--- src/rtl/seg7_pkg.sv ---
// Shared constants and types for the 4-digit 7-segment scan controller.
package seg7_pkg;

    // Message buffer depth (characters); the scroll pointer wraps at this size.
    localparam int MSG_DEPTH = 16;

    // count1 values at which each anode is strobed; every other value is a
    // blanking gap that keeps ghosting off the neighbouring digit.
    localparam logic [3:0] CNT_AN3 = 4'b1110;
    localparam logic [3:0] CNT_AN2 = 4'b1010;
    localparam logic [3:0] CNT_AN1 = 4'b0110;
    localparam logic [3:0] CNT_AN0 = 4'b0010;

    // Character code handed to the segment decoder.
    typedef logic [3:0] char_t;

endpackage

--- src/rtl/seg7_prescaler.sv ---
// Step-strobe generator: one-cycle step pulse every PRESCALE clk cycles.
module seg7_prescaler #(
    parameter logic [15:0] PRESCALE = 16'd50000
) (
    input  logic clk,
    input  logic reset,
    output logic step
);

    logic [15:0] cnt;

    assign step = (cnt == PRESCALE - 16'd1);

    // free-running 0..PRESCALE-1 counter
    always_ff @(posedge clk or posedge reset) begin
        if (reset)     cnt <= '0;
        else if (step) cnt <= '0;
        else           cnt <= cnt + 16'd1;
    end

endmodule

--- src/rtl/seg7_scan_ctrl.sv ---
// Scan sequencer for the 4-digit 7-segment display with a 16-char message.
// Build option SEG7_SCROLL_EN: when defined, a 4-char window scrolls across
// the message every SCROLL_FRAMES frames; when undefined the window is fixed
// on msg[0..3], wr_ready is constant 1 and SCROLL_FRAMES does not exist.
module seg7_scan_ctrl
    import seg7_pkg::*;
#(
    parameter logic [15:0] PRESCALE = 16'd50000
`ifdef SEG7_SCROLL_EN
    , parameter logic [7:0] SCROLL_FRAMES = 8'd16
`endif
) (
    input  logic       clk,
    input  logic       reset,
    input  logic       wr_valid,
    output logic       wr_ready,
    input  logic [3:0] wr_addr,
    input  char_t      wr_data,
    output logic [3:0] count1,
    output logic       an3,
    output logic       an2,
    output logic       an1,
    output logic       an0,
    output char_t      digit_char,
    output logic       frame_tick
);

    logic                   step;
    logic [3:0]             cnt_nxt;
    logic [3:0]             an_nxt;
    logic [3:0]             an_q;
    logic [3:0]             ptr;
    logic [3:0]             rd_idx;
    logic [1:0]             off;
    logic                   lit;
    char_t [MSG_DEPTH-1:0]  msg;

    seg7_prescaler #(.PRESCALE(PRESCALE)) u_pre (
        .clk   (clk),
        .reset (reset),
        .step  (step)
    );

    assign cnt_nxt = count1 - 4'd1;   // natural 4-bit wrap 0000 -> 1111
    assign {an3, an2, an1, an0} = an_q;

    // decode the strobe for the value count1 is about to take; off is the
    // window position (0 = leftmost, shown on an3)
    always_comb begin
        an_nxt = 4'b1111;
        off    = 2'd0;
        lit    = 1'b0;
        case (cnt_nxt)
            CNT_AN3: begin an_nxt = 4'b0111; off = 2'd0; lit = 1'b1; end
            CNT_AN2: begin an_nxt = 4'b1011; off = 2'd1; lit = 1'b1; end
            CNT_AN1: begin an_nxt = 4'b1101; off = 2'd2; lit = 1'b1; end
            CNT_AN0: begin an_nxt = 4'b1110; off = 2'd3; lit = 1'b1; end
            default: ;
        endcase
    end

    assign rd_idx = ptr + {2'b00, off};

    // scan counter, anodes and character all move together on a step
    always_ff @(posedge clk or posedge reset) begin
        if (reset) begin
            count1     <= 4'b1111;
            an_q       <= 4'b1111;
            digit_char <= '0;
            frame_tick <= 1'b0;
        end else begin
            frame_tick <= step && (count1 == 4'b0000);
            if (step) begin
                count1 <= cnt_nxt;
                an_q   <= an_nxt;
                if (lit) digit_char <= msg[rd_idx];
            end
        end
    end

    // message buffer write port; contents are cleared by reset
    always_ff @(posedge clk or posedge reset) begin
        if (reset)                    msg <= '0;
        else if (wr_valid && wr_ready) msg[wr_addr] <= wr_data;
    end

`ifdef SEG7_SCROLL_EN
    logic [7:0] fcnt;
    logic       scroll;

    // the scroll step is the frame_tick cycle that completes SCROLL_FRAMES
    assign scroll   = frame_tick && (fcnt == SCROLL_FRAMES - 8'd1);
    assign wr_ready = ~scroll;

    // frame counter and window pointer
    always_ff @(posedge clk or posedge reset) begin
        if (reset) begin
            fcnt <= '0;
            ptr  <= '0;
        end else if (frame_tick) begin
            if (scroll) begin
                fcnt <= '0;
                ptr  <= ptr + 4'd1;
            end else begin
                fcnt <= fcnt + 8'd1;
            end
        end
    end
`else
    assign ptr      = '0;
    assign wr_ready = 1'b1;
`endif

endmodule

--- config.mk ---
export PLATFORM = ihp-sg13g2
export DESIGN_NAME = seg7_scan_ctrl
export DESIGN_NICKNAME = d
export VERILOG_FILES = /design/src/rtl/seg7_pkg.sv /design/src/rtl/seg7_prescaler.sv /design/src/rtl/seg7_scan_ctrl.sv
export SDC_FILE = /design/constraint.sdc
export NUM_CORES = 1
export LEC_CHECK = 0
export BUFFER_PORTS_ARGS = -buffer_cell sg13g2_buf_4
export CORE_AREA = 22 22 88 155
export CTS_CLUSTER_SIZE = 4
export DETAILED_ROUTE_END_ITERATION = 7
export DIE_AREA = 0 0 110 177
export GPL_ROUTABILITY_DRIVEN = 0
export PLACE_DENSITY_LB_ADDON = 0.08
export RECOVER_POWER = 100
export SETUP_SLACK_MARGIN = 0.5
export SYNTH_ARGS = -nofsm -noshare
export SYNTH_HDL_FRONTEND = slang
export SYNTH_HIERARCHICAL = 1
export SYNTH_SLANG_ARGS = --single-unit
--- constraint.sdc ---
create_clock -name clk -period 1.42 [get_ports clk]
set_clock_uncertainty 0.1 [all_clocks]
set_input_delay 0.142 -clock clk [delete_from_list [all_inputs] [get_ports clk]]
set_output_delay 0.142 -clock clk [all_outputs]
set_load 0.05 [all_outputs]
# --- Word level (Yosys, flattened, before mapping) ---
# Cells that the tools add are included.
word_totals:
  reg_bits: 93
  word_cells: 45
  inputBits: 11
op_classes:
  mux: 9
  magnitude_cmp: 3
  reduce_logical: 5
  n_addsub: 2
  n_eq_ne: 5
op_table:
  columns: ["op", "n"]
  rows:
  - ["$bwmux 64", 1]
  - ["$add 16x1->16 const B", 1]
  - ["$demux 4 s4", 1]
  - ["$eq 16x16->1 const B", 1]
  - ["$mux 16", 1]
  - ["$pmux 4 s4", 1]
  - ["$bmux 4 s2", 1]
  - ["$eq 4x4->1 const B", 2]
  - ["$mux 4", 2]
  - ["$pmux 2 s3", 1]
  - ["$lt 2x5->1 const B", 1]
  - ["$lt 4x5->1 const B", 1]
  - ["$eq 4x2->1 const B", 1]
  - ["$eq 4x3->1 const B", 1]
  - ["$ge 4x1->1 const B", 1]
  - ["$logic_not 4->1", 1]
  - ["$reduce_or 4->1", 1]
  - ["$sub 4x1->4 const B", 1]
  - ["$logic_and 1x1->1", 2]
  - ["$reduce_and 2->1", 1]
  - ["$mux 1", 1]

# --- Logic depth before layout (Yosys ltp) ---
# Gate-level depths: netlist of run 1.
logic_depth:
  word_depth: 5
  depth_mapped: 7
  depth_no_buf: 6

# --- By module ---
# The synthesis of run 1 kept the hierarchy.
modules_own_cells:
  columns: ["module", "area_each_um2", "instances", "cells_each"]
  rows:
  - ["seg7_scan_ctrl", 2378.7, 1, 113]
  - ["seg7_prescaler", 1362.6, 1, 69]

# --- Worst setup path before layout of run 1 ---
# Ideal clock, no wire load.
synth_timing:
  path_type: "register to register"
  start: "register u_pre.cnt[11]"
  end: "register count1[3]"
  path_stages_with_launch: 8
  t_arrival_ns: 1.221
  setup_slack_ns: -0.023
  setup_time_ns: 0.122
  required_time_ns: 1.198
  cell_sequence: "dfrbpq_1 > nor4_2 > nand3b_1 > nor4_2 > buf_2 > nand3_1 > or2_1 > xnor2_1"
synth_between:
  elab_chain_len: 1
synth_rtl:
  columns: ["element", "line", "source"]
  rows:
  - ["start, declared", "seg7_prescaler.sv:10", "logic [15:0] cnt;"]
  - ["start signal, assigned", "seg7_prescaler.sv:18", "else cnt <= cnt + 16'd1;"]
  - ["$eq 16x16->1", "seg7_prescaler.sv:12", "assign step = (cnt == PRESCALE - 16'd1);"]
  - ["net step", "seg7_scan_ctrl.sv:28", "logic step;"]
  - ["end signal, assigned", "seg7_scan_ctrl.sv:74", "count1 <= cnt_nxt;"]
  - ["end, declared", "seg7_scan_ctrl.sv:19", "output logic [3:0] count1,"]
# The timed path passes the listed nets, and every way through them passes these cells.
# A chain may end at the register's enable or synchronous reset.

# --- Worst setup path after layout of run 1 ---
layout_timing:
  start: "register u_pre.cnt[1]"
  end: "register u_pre.cnt[13]"
layout_between:
  elab_chain_len: 2
layout_rtl:
  columns: ["element", "line", "source"]
  rows:
  - ["$add 16x1->16 / $eq 16x16->1 (equally long branches)", "seg7_prescaler.sv:18, seg7_prescaler.sv:12", null]
  - ["$mux 16 *", "seg7_prescaler.sv:17", "else if (step) cnt <= '0;"]
# Mark *: on every way between the ends. The rest lies on a longest branch, timed or not.

==> flow_metrics.tcl, run 1 <==
set metrics [dict create \
    drc_errors 0 \
    finalCritPeriodShare 0.9072 \
    ys_seq_area_frac 0.5892 \
    fin_crit_ps 1288 \
    grt_max_degree 9 \
    wl_metal2_um 3057 \
    cp_slowest_cell "dfrbpq_1" \
    grt_overflow 0 \
    max_freq_ghz 0.7762 \
    reg2reg_to "u_pre/cnt[13]" \
    syn_nets 193 \
    critPathMostFrequentCell "buf_1" \
    grt_pass1_vias 1586 \
    path_depth 6 \
    start_kind "flop" \
    tap_cells 0 \
    slew_headroom 0.8479 \
    tns_ps 0 \
    setup_violations 0 \
    tightest_slew_ps 381.4 \
    dr_wl_metal3_um 2847 \
    die-area_um2 19470 \
    ys_types 27 \
    synth.area.top_cells "dfrbpq_1, mux2_1, xnor2_1" \
    cp-endpoint "u_pre/cnt[13]" \
    postSynthAreaPerCell_um2 20.56 \
    dp_hpwl_um 4324 \
    via_per_inst 6.028 \
    status "complete, no violations" \
    yosysTopAreaCell "dfrbpq_1" \
    clockBufferDepth 2 \
    io_buffers 23 \
    grt_use_total 0.04757 \
    numCtsBuffers 9 \
    critPathKind "flop to flop" \
    drv_slew 0 \
    synth_cells 182 \
    rrSetupSlack_ps 130 \
    dieHeight_um 177 \
    drt_pass1_iterations 5 \
    highest_layer "Metal4" \
    clkTransAtPathRegs_ps 50 \
    arrival_ps 1300 \
    htree_levels 3 \
    rr_worst_depth 6 \
    hold_viol 0 \
    vias 1489 \
    area_growth_syn_to_layout_pct 19.79 \
    synth.top_cell.area_share 0.5892 \
    p_per_area_nw_per_um2 560.9 \
    clk_latency_ps 230 \
    final_layout_size_suffix_gt1_frac 0.1619 \
    root_buffer "buf_4" \
    cp_num_buf_inv 2 \
    required_ps 1430 \
    cp_slowest_stage_delay_ps 220 \
    crit_family "simple AND/OR/NAND/NOR gates" \
    whs_ps 13.74 \
    diodes 0 \
    p_leak_nw 282.6 \
    grt_pass1_wl_um 9892 \
    core_um2 8700 \
    metal4_length_um 85 \
    r2r-start "u_pre/cnt[1]" \
    antenna_found_initial 0 \
    setup.worst_path.start "u_pre/cnt[1]" \
    wl_per_cell_um 24.25 \
    hp-class "primary input to flop" \
    drv_fanout 0 \
    vdd_drop_max_uv 3101 \
    end_kind "flop" \
    clock_sinks 45 \
    fin_nets 257 \
    die_x_um 110 \
    cts_tree "built" \
    synth_seq_cells 45 \
    maxCapViolCount 0 \
    rsz0062_at_grt "true" \
    drt_wl_total_um 5989 \
    crit_fanout 7 \
    initial_core_util 0.4300 \
    syn_area_um2 3741 \
    io_pins 25 \
    ant_nets 0 \
    yosys_warnings 4 \
    crit_chain "nand4_1, buf_1, buf_1, nor4_2, nand3_1, xnor2_1" \
    num_rows 35 \
    drt-initial-drc-count 58 \
]
## state kept, by name, summed over array words and instances (netlist names)
| register | count |
|---|---|
| msg | 16 |
| u_pre/cnt | 16 |
| an_q | 4 |
| count1 | 4 |
| digit_char | 4 |
| frame_tick | 1 |
## synthesized netlist by cell type
library cell	number
nor2_1	11
nand3b_1	1
o21ai_1	8
tiehi	1
nor2_2	2
or2_1	1
buf_1	2
mux2_1	16
nor4_1	2
nand3_1	10
nand2b_1	7
nor4_2	4
nand2_2	2
buf_4	4
a221oi_1	4
dfrbpq_1	45
inv_2	1
nand4_1	8
a21oi_1	4
nor3_1	2
a21o_1	4
xor2_1	5
xnor2_1	14
buf_2	1
inv_1	14
nand2_1	8
and2_1	1
## final cells by class
type                    count  area, um^2
clock buffers               9       130.6
multi-input cells         114        1364
flip-flops and latches     45        2212
inverters                  15       99.79
tie cells                   1       7.258
clock inverters             3       16.33
fillers                   513        4218
repair buffers             60       651.4
## timing repair
action / 4_1_cts / 5_1_grt
setup endpoints to repair: 26 / 28
pin swaps: 4 / 1
hold buffers: 0 / 3
resized for setup: 31 / 12
endpoints found under the hold margin: 0 / 4
setup buffers: 10 / 6
## cell families after synthesis
group,count (synthesis),synth area share
AOI/OAI and AO/OA,20,0.05820
xor gates and xnor gates,19,0.07371
buffers and inverters,22,0.04413
DFF,45,0.5892
muxes,16,0.07759
other,1,0.001940
and+or+nand+nor,59,0.1552
## power breakdown
group          internal, mW  switching [mW]  total [mW]
clock                 0.239           0.272       0.511
sequential             1.83          0.0336        1.86
combinational        0.0871          0.0508       0.138
total                  2.16           0.356        2.51
## cell usage in the layout, fill, tap and decap left out, drive strengths merged
cell         count
inv             18
nand3           10
xnor2           14
nand2b           7
tiehi            1
o21ai            8
xor2             5
a21o             4
nand3b           1
or2              1
buf             64
mux2            16
nor3             2
and2             1
a21oi            4
dlygate4sd3      3
dlygate4sd2      2
nor4             6
nand4            8
dfrbpq          45
nor2            13
nand2           10
a221oi           4
## per-stage QoR
| stage | utilization | total power [mW] | cell area, um^2 | setup WS (ps) | instances |
|---|---|---|---|---|---|
| finish | 0.5151 | 2.514 | 4482 | 131.7 | 247 |
| global route | 0.5151 | 2.599 | 4482 | 21.95 | 247 |
| CTS | 0.5153 | 2.532 | 4483 | 139.1 | 238 |
| detailed placement | 0.4745 | 2.023 | 4128 | 93.37 | 216 |
| global placement | 0.4745 | 2.019 | 4128 | 97.21 | 216 |
| floorplan | - | 1.971 | 3745 | 21.81 | 182 |
## worst min path at each step
stage                      start      endpoint  slack, ps  cells after the start
CTS                   wr_data[1]        msg[1]          1                      2
floorplan           u_pre/cnt[0]  u_pre/cnt[0]        150                      1
global route          wr_data[3]       msg[11]          3                      2
global placement    u_pre/cnt[0]  u_pre/cnt[0]        160                      1
detailed placement  u_pre/cnt[0]  u_pre/cnt[0]        160                      1
finish                wr_data[3]       msg[11]         10                      2
## metal layers
layer / vias to the layer above / track usage
Metal5: - / 0
Metal4: 0 / 0
Metal3: 22 / 0.07454
Metal2: 674 / 0.1222
Metal1: 793 / -
(Power assumes the default switching activity.)
==> inputs of run 2 (changes only) <==
--- a/config.mk
+++ b/config.mk
@@ -13,7 +13,6 @@
 export GPL_ROUTABILITY_DRIVEN = 0
 export PLACE_DENSITY_LB_ADDON = 0.08
 export RECOVER_POWER = 100
-export SETUP_SLACK_MARGIN = 0.5
 export SYNTH_ARGS = -nofsm -noshare
 export SYNTH_HDL_FRONTEND = slang
 export SYNTH_HIERARCHICAL = 1
==> run 2 against run 1 <==
Net effect:
- hold slack gained 150 ps
- sequential share of layout area up 2.2 points
- clock-buffer cell count did not move
- via count down 4.8%
- non-clock buffer count is 7 lower
- maximum frequency is 2.2% lower
- routed wire length is 3.0% lower
- sequential power is essentially flat
- power decreased by 0.41%
- register-to-register slack got worse by 30 ps
- largest cell class unchanged
- highest routed layer unchanged
==> flow_metrics.tcl, run 2 (same netlist as run 1, synthesis figures left out) <==
set metrics [dict create \
    status "complete, no violations" \
    metal4_length_um 36 \
    required_ps 1440 \
    grt_overflow 0 \
    io_buffers 23 \
    dr_wl_metal3_um 2741 \
    drt_wl_total_um 5812 \
    cp_slowest_stage_delay_ps 230 \
    hp-class "primary input to flop" \
    core_um2 8700 \
    maxCapViolCount 0 \
    hold_viol 0 \
    drt-initial-drc-count 54 \
    p_int_mw 2.157 \
    root_buffer "buf_4" \
    vias 1417 \
    final_cell_area_um2 4289 \
    comb_power_share 0.054 \
    tns_ps 0 \
    drv_slew 0 \
    start_kind "flop" \
    clk_latency_ps 230 \
    rrSetupSlack_ps 100 \
    antenna_found_initial 0 \
    grt_use_total 0.04665 \
    max_freq_ghz 0.7589 \
    slew_headroom 0.8527 \
    critPathKind "flop to flop" \
    numCtsBuffers 9 \
    clockBufferDepth 2 \
    p_seq_frac 0.744 \
    placed_area_um2 4124 \
    htree_levels 3 \
    crit_chain "nor4_2, nand3b_1, nor4_2, nand2_2, a221oi_1, a21o_1" \
    critPathMostFrequentCell "nor4_2" \
    power.share.clock 0.201 \
    drt_pass1_iterations 4 \
    grt_pass1_wl_um 9576 \
    arrival_ps 1330 \
    switching_share 0.1382 \
    wl_metal2_um 3034 \
    fin_nets 250 \
    drv_fanout 0 \
    wl_per_cell_um 24.22 \
    fin_crit_ps 1318 \
    num_rows 35 \
    drc_errors 0 \
    final_cell_mix "dfrbpq_1, buf_1, inv_1, buf_4, mux2_1" \
    via_per_inst 5.904 \
    whs_ps 167.5 \
    rsz0062_at_grt "true" \
    tap_cells 0 \
    grt_max_degree 9 \
    top_regs "msg x16, u_pre/cnt x16" \
    cts_tree "built" \
    p_switching_uw 346.1 \
    die-area_um2 19470 \
    seq_area_um2 2212 \
    dieHeight_um 177 \
    vdd_drop_max_uv 3878 \
    tightest_slew_ps 369.5 \
    final_core_util 0.4930 \
    cp_slowest_cell "nor4_2" \
    cp_num_buf_inv 0 \
    finalCritPeriodShare 0.9280 \
    multi_input_area_um2 1346 \
    p_leak_nw 293.1 \
    clkTransAtPathRegs_ps 40 \
    diodes 0 \
    dp_hpwl_um 4396 \
    setup_violations 0 \
    die_x_um 110 \
    grt_pass1_vias 1528 \
    fillerInstances 517 \
    clock_sinks 45 \
    crit_fanout 8 \
    crit_family "simple AND/OR/NAND/NOR gates" \
    final_common_cell "dfrbpq_1" \
    ant_nets 0 \
    end_kind "flop" \
    final_layout_size_suffix_gt1_frac 0.1125 \
    area_growth_syn_to_layout_pct 14.65 \
    initial_core_util 0.4300 \
    p_per_area_nw_per_um2 583.7 \
    io_pins 25 \
]
-- run 2: cell count changes in the layout (fill, tap and decap cells not counted), sizes merged --
cell / before / now
dlygate4sd3: 3 / 4
buf: 64 / 56
-- run 2: per-stage QoR --
stage,worst slack (ps),power (mW),cells
floorplan,0.9085,1.970,182
global placement,83.29,2.014,216
detailed placement,105.9,2.017,216
CTS,82.46,2.518,228
global route,-20.75,2.589,240
finish,102.3,2.504,240
-- run 2: worst register-to-register path, delay by kind of cell (launching register included) --
family / cells / stage delay, ps
DFF: 1 / 200
and+or+nand+nor: 4 / 670
AOI/OAI and AO/OA: 2 / 230
-- run 2: final timing paths --
check,start,endpoint,depth (start not counted)
worst max-delay path,u_pre/cnt[5],digit_char[0],6
worst min-delay path,wr_addr[0],msg[13],3
worst max register to register,u_pre/cnt[5],digit_char[0],6
worst min register to register,an_q[1],an_q[1],2
max in group asynchronous,reset,an_q[1],3
min in group asynchronous,reset,count1[0],2
-- run 2: power by group through the flow --
stage          Sequential [mW]  Combinational (mW)  Clock (mW)
2_1_floorplan             1.87              0.0976           0
4_1_cts                   1.86               0.134       0.521
6_report                  1.86               0.136       0.504
3_3_place_gp              1.88               0.132           0
3_5_place_dp              1.88               0.132           0
5_1_grt                   1.87               0.150       0.569
-- run 2: area by class of cell --
type,count,area share
Sequential cell,45,0.5157
Inverter,15,0.01904
Clock buffer,9,0.03046
Timing Repair Buffer,53,0.1155
Tie cell,1,0.001692
Clock inverter,3,0.003807
Multi-Input combinational cell,114,0.3139
-- run 2: repair_timing --
item,in CTS,in global routing
hold endpoints to repair,0,9
hold buffers,0,4
setup buffers,0,8
endpoints found under the setup margin,0,11
gates resized for setup,0,5
-- run 2: metal layers --
layer   vias up  share of wire  track usage
Metal5        -              0            0
Metal1      773              -            -
Metal3        8           0.47      0.07105
Metal4        0         0.0062            0
Metal2      636           0.52       0.1227
==> inputs of run 3 (changes only) <==
--- a/config.mk
+++ b/config.mk
@@ -11,8 +11,8 @@
 export DETAILED_ROUTE_END_ITERATION = 7
 export DIE_AREA = 0 0 110 177
 export GPL_ROUTABILITY_DRIVEN = 0
+export HOLD_SLACK_MARGIN = 0.15
 export PLACE_DENSITY_LB_ADDON = 0.08
-export RECOVER_POWER = 100
 export SYNTH_ARGS = -nofsm -noshare
 export SYNTH_HDL_FRONTEND = slang
 export SYNTH_HIERARCHICAL = 1
==> run 3 against run 2 <==
Net effect:
- clock power barely moved
- hold slack got worse by 7.1 ps
- die area unchanged
- critical path type unchanged
- critical endpoint unchanged
==> flow_metrics.tcl, run 3 (same netlist as run 1, synthesis figures left out) <==
set metrics [dict create \
    vdd_drop_max_uv 3877 \
    initial_core_util 0.4300 \
    dr_wl_metal3_um 2740 \
    p_leak_nw 289.8 \
    maxCapViolCount 0 \
    final_cell_mix "dfrbpq_1, buf_4, buf_1, inv_1, mux2_1" \
    wl_metal2_um 3056 \
    area_growth_syn_to_layout_pct 18.14 \
    post-place-ws_ps 105.9 \
    clock_sinks 45 \
    grt_overflow 0 \
    drt_pass1_iterations 2 \
    clockBufferDepth 2 \
    clk_latency_ps 230 \
    hold_viol 0 \
    root_buffer "buf_4" \
    tap_cells 0 \
    critPathKind "flop to flop" \
    drc_errors 0 \
    start_kind "flop" \
    drt_wl_total_um 5816 \
    num_rows 35 \
    antenna_found_initial 0 \
    final_common_cell "dfrbpq_1" \
    top_regs "msg x16, u_pre/cnt x16" \
    whs_ps 160.4 \
    critPathMostFrequentCell "nor4_2" \
    highest_layer "Metal4" \
    tns_ps 0 \
    vias 1410 \
    wl_per_cell_um 24.13 \
    fin_crit_ps 1329 \
    numCtsBuffers 9 \
    max_freq_ghz 0.7524 \
    crit_chain "nor4_2, nand3b_1, nor4_2, nand2_2, a221oi_1, a21o_1" \
    crit_fanout 8 \
    fin_ws_ps 90.89 \
    drv_slew 0 \
    grt_use_total 0.04692 \
    hp-class "primary input to flop" \
    required_ps 1440 \
    grt_pass1_vias 1547 \
    total_power_mw 2.509 \
    cts_tree "built" \
    final_layout_size_suffix_gt1_frac 0.1909 \
    fin_nets 251 \
    arrival_ps 1340 \
    finalCritPeriodShare 0.9360 \
    tightest_slew_ps 363.2 \
    core_um2 8700 \
    metal4_length_um 19 \
    diodes 0 \
    grt_max_degree 9 \
    via_per_inst 5.851 \
    rsz0062_at_grt "true" \
    cp_slowest_cell "nor4_2" \
    htree_levels 3 \
    ant_nets 0 \
    setup_violations 0 \
    die_x_um 110 \
    clkTransAtPathRegs_ps 40 \
    end_kind "flop" \
    cp_slowest_stage_delay_ps 230 \
    slew_headroom 0.8552 \
    p_per_area_nw_per_um2 567.7 \
    drt-initial-drc-count 44 \
    io_buffers 23 \
    dieHeight_um 177 \
    grt_pass1_wl_um 9655 \
    dp_hpwl_um 4396 \
    io_pins 25 \
    status "complete, no violations" \
    die-area_um2 19470 \
    drv_fanout 0 \
]
[run 3: metrics by stage]
step	util	instance area, um^2	std cells
5_1_grt	0.5080	4420	241
4_1_cts	0.5003	4353	233
2_1_floorplan	-	3741	182
6_report	0.5080	4420	241
3_3_place_gp	0.4740	4124	216
3_5_place_dp	0.4740	4124	216
[run 3: metal layers]
layer,up-vias,GRT usage
Metal2,628,0.1234
Metal4,0,0
Metal5,-,0
Metal1,776,-
Metal3,6,0.07142
[run 3: worst max-delay path, delay by kind of cell, from the launching register on]
family	cells	cell delay (ps)
DFF	1	200
and+or+nand+nor	4	670
AOI/OAI and AO/OA	2	250
[run 3: layout make-up]
cell class                 instances  area (um^2)
tie                                1        7.258
multi-input combinational        114         1364
clock buffer                       9        130.6
sequential                        45         2212
fill                             500         4280
inverter                          15        83.46
clock inverter                     3        16.33
timing repair buffer              54        606.0
[run 3: timing repair]
action / in CTS / in global routing
hold endpoints to repair: 16 / 0
setup endpoints to repair: 0 / 11
hold buffers: 5 / 0
resized for setup: 0 / 5
setup buffers: 0 / 8
[run 3: final timing paths]
check / startpoint / to / slack (ps) / cells past startpoint
min: wr_addr[3] / msg[8] / 160 / 4
max in group asynchronous: reset / an_q[1] / 760 / 3
min in group asynchronous: reset / count1[0] / 170 / 2
min reg2reg: an_q[1] / an_q[1] / 200 / 2
max: u_pre/cnt[5] / digit_char[0] / 90 / 6
max reg2reg: u_pre/cnt[5] / digit_char[0] / 90 / 6
[run 3: report_power, final]
| part | internal, mW | switching (mW) | total, mW |
|---|---|---|---|
| clock network | 0.239 | 0.266 | 0.505 |
| logic | 0.0911 | 0.0498 | 0.141 |
| registers | 1.83 | 0.0325 | 1.86 |
| total | 2.16 | 0.349 | 2.51 |
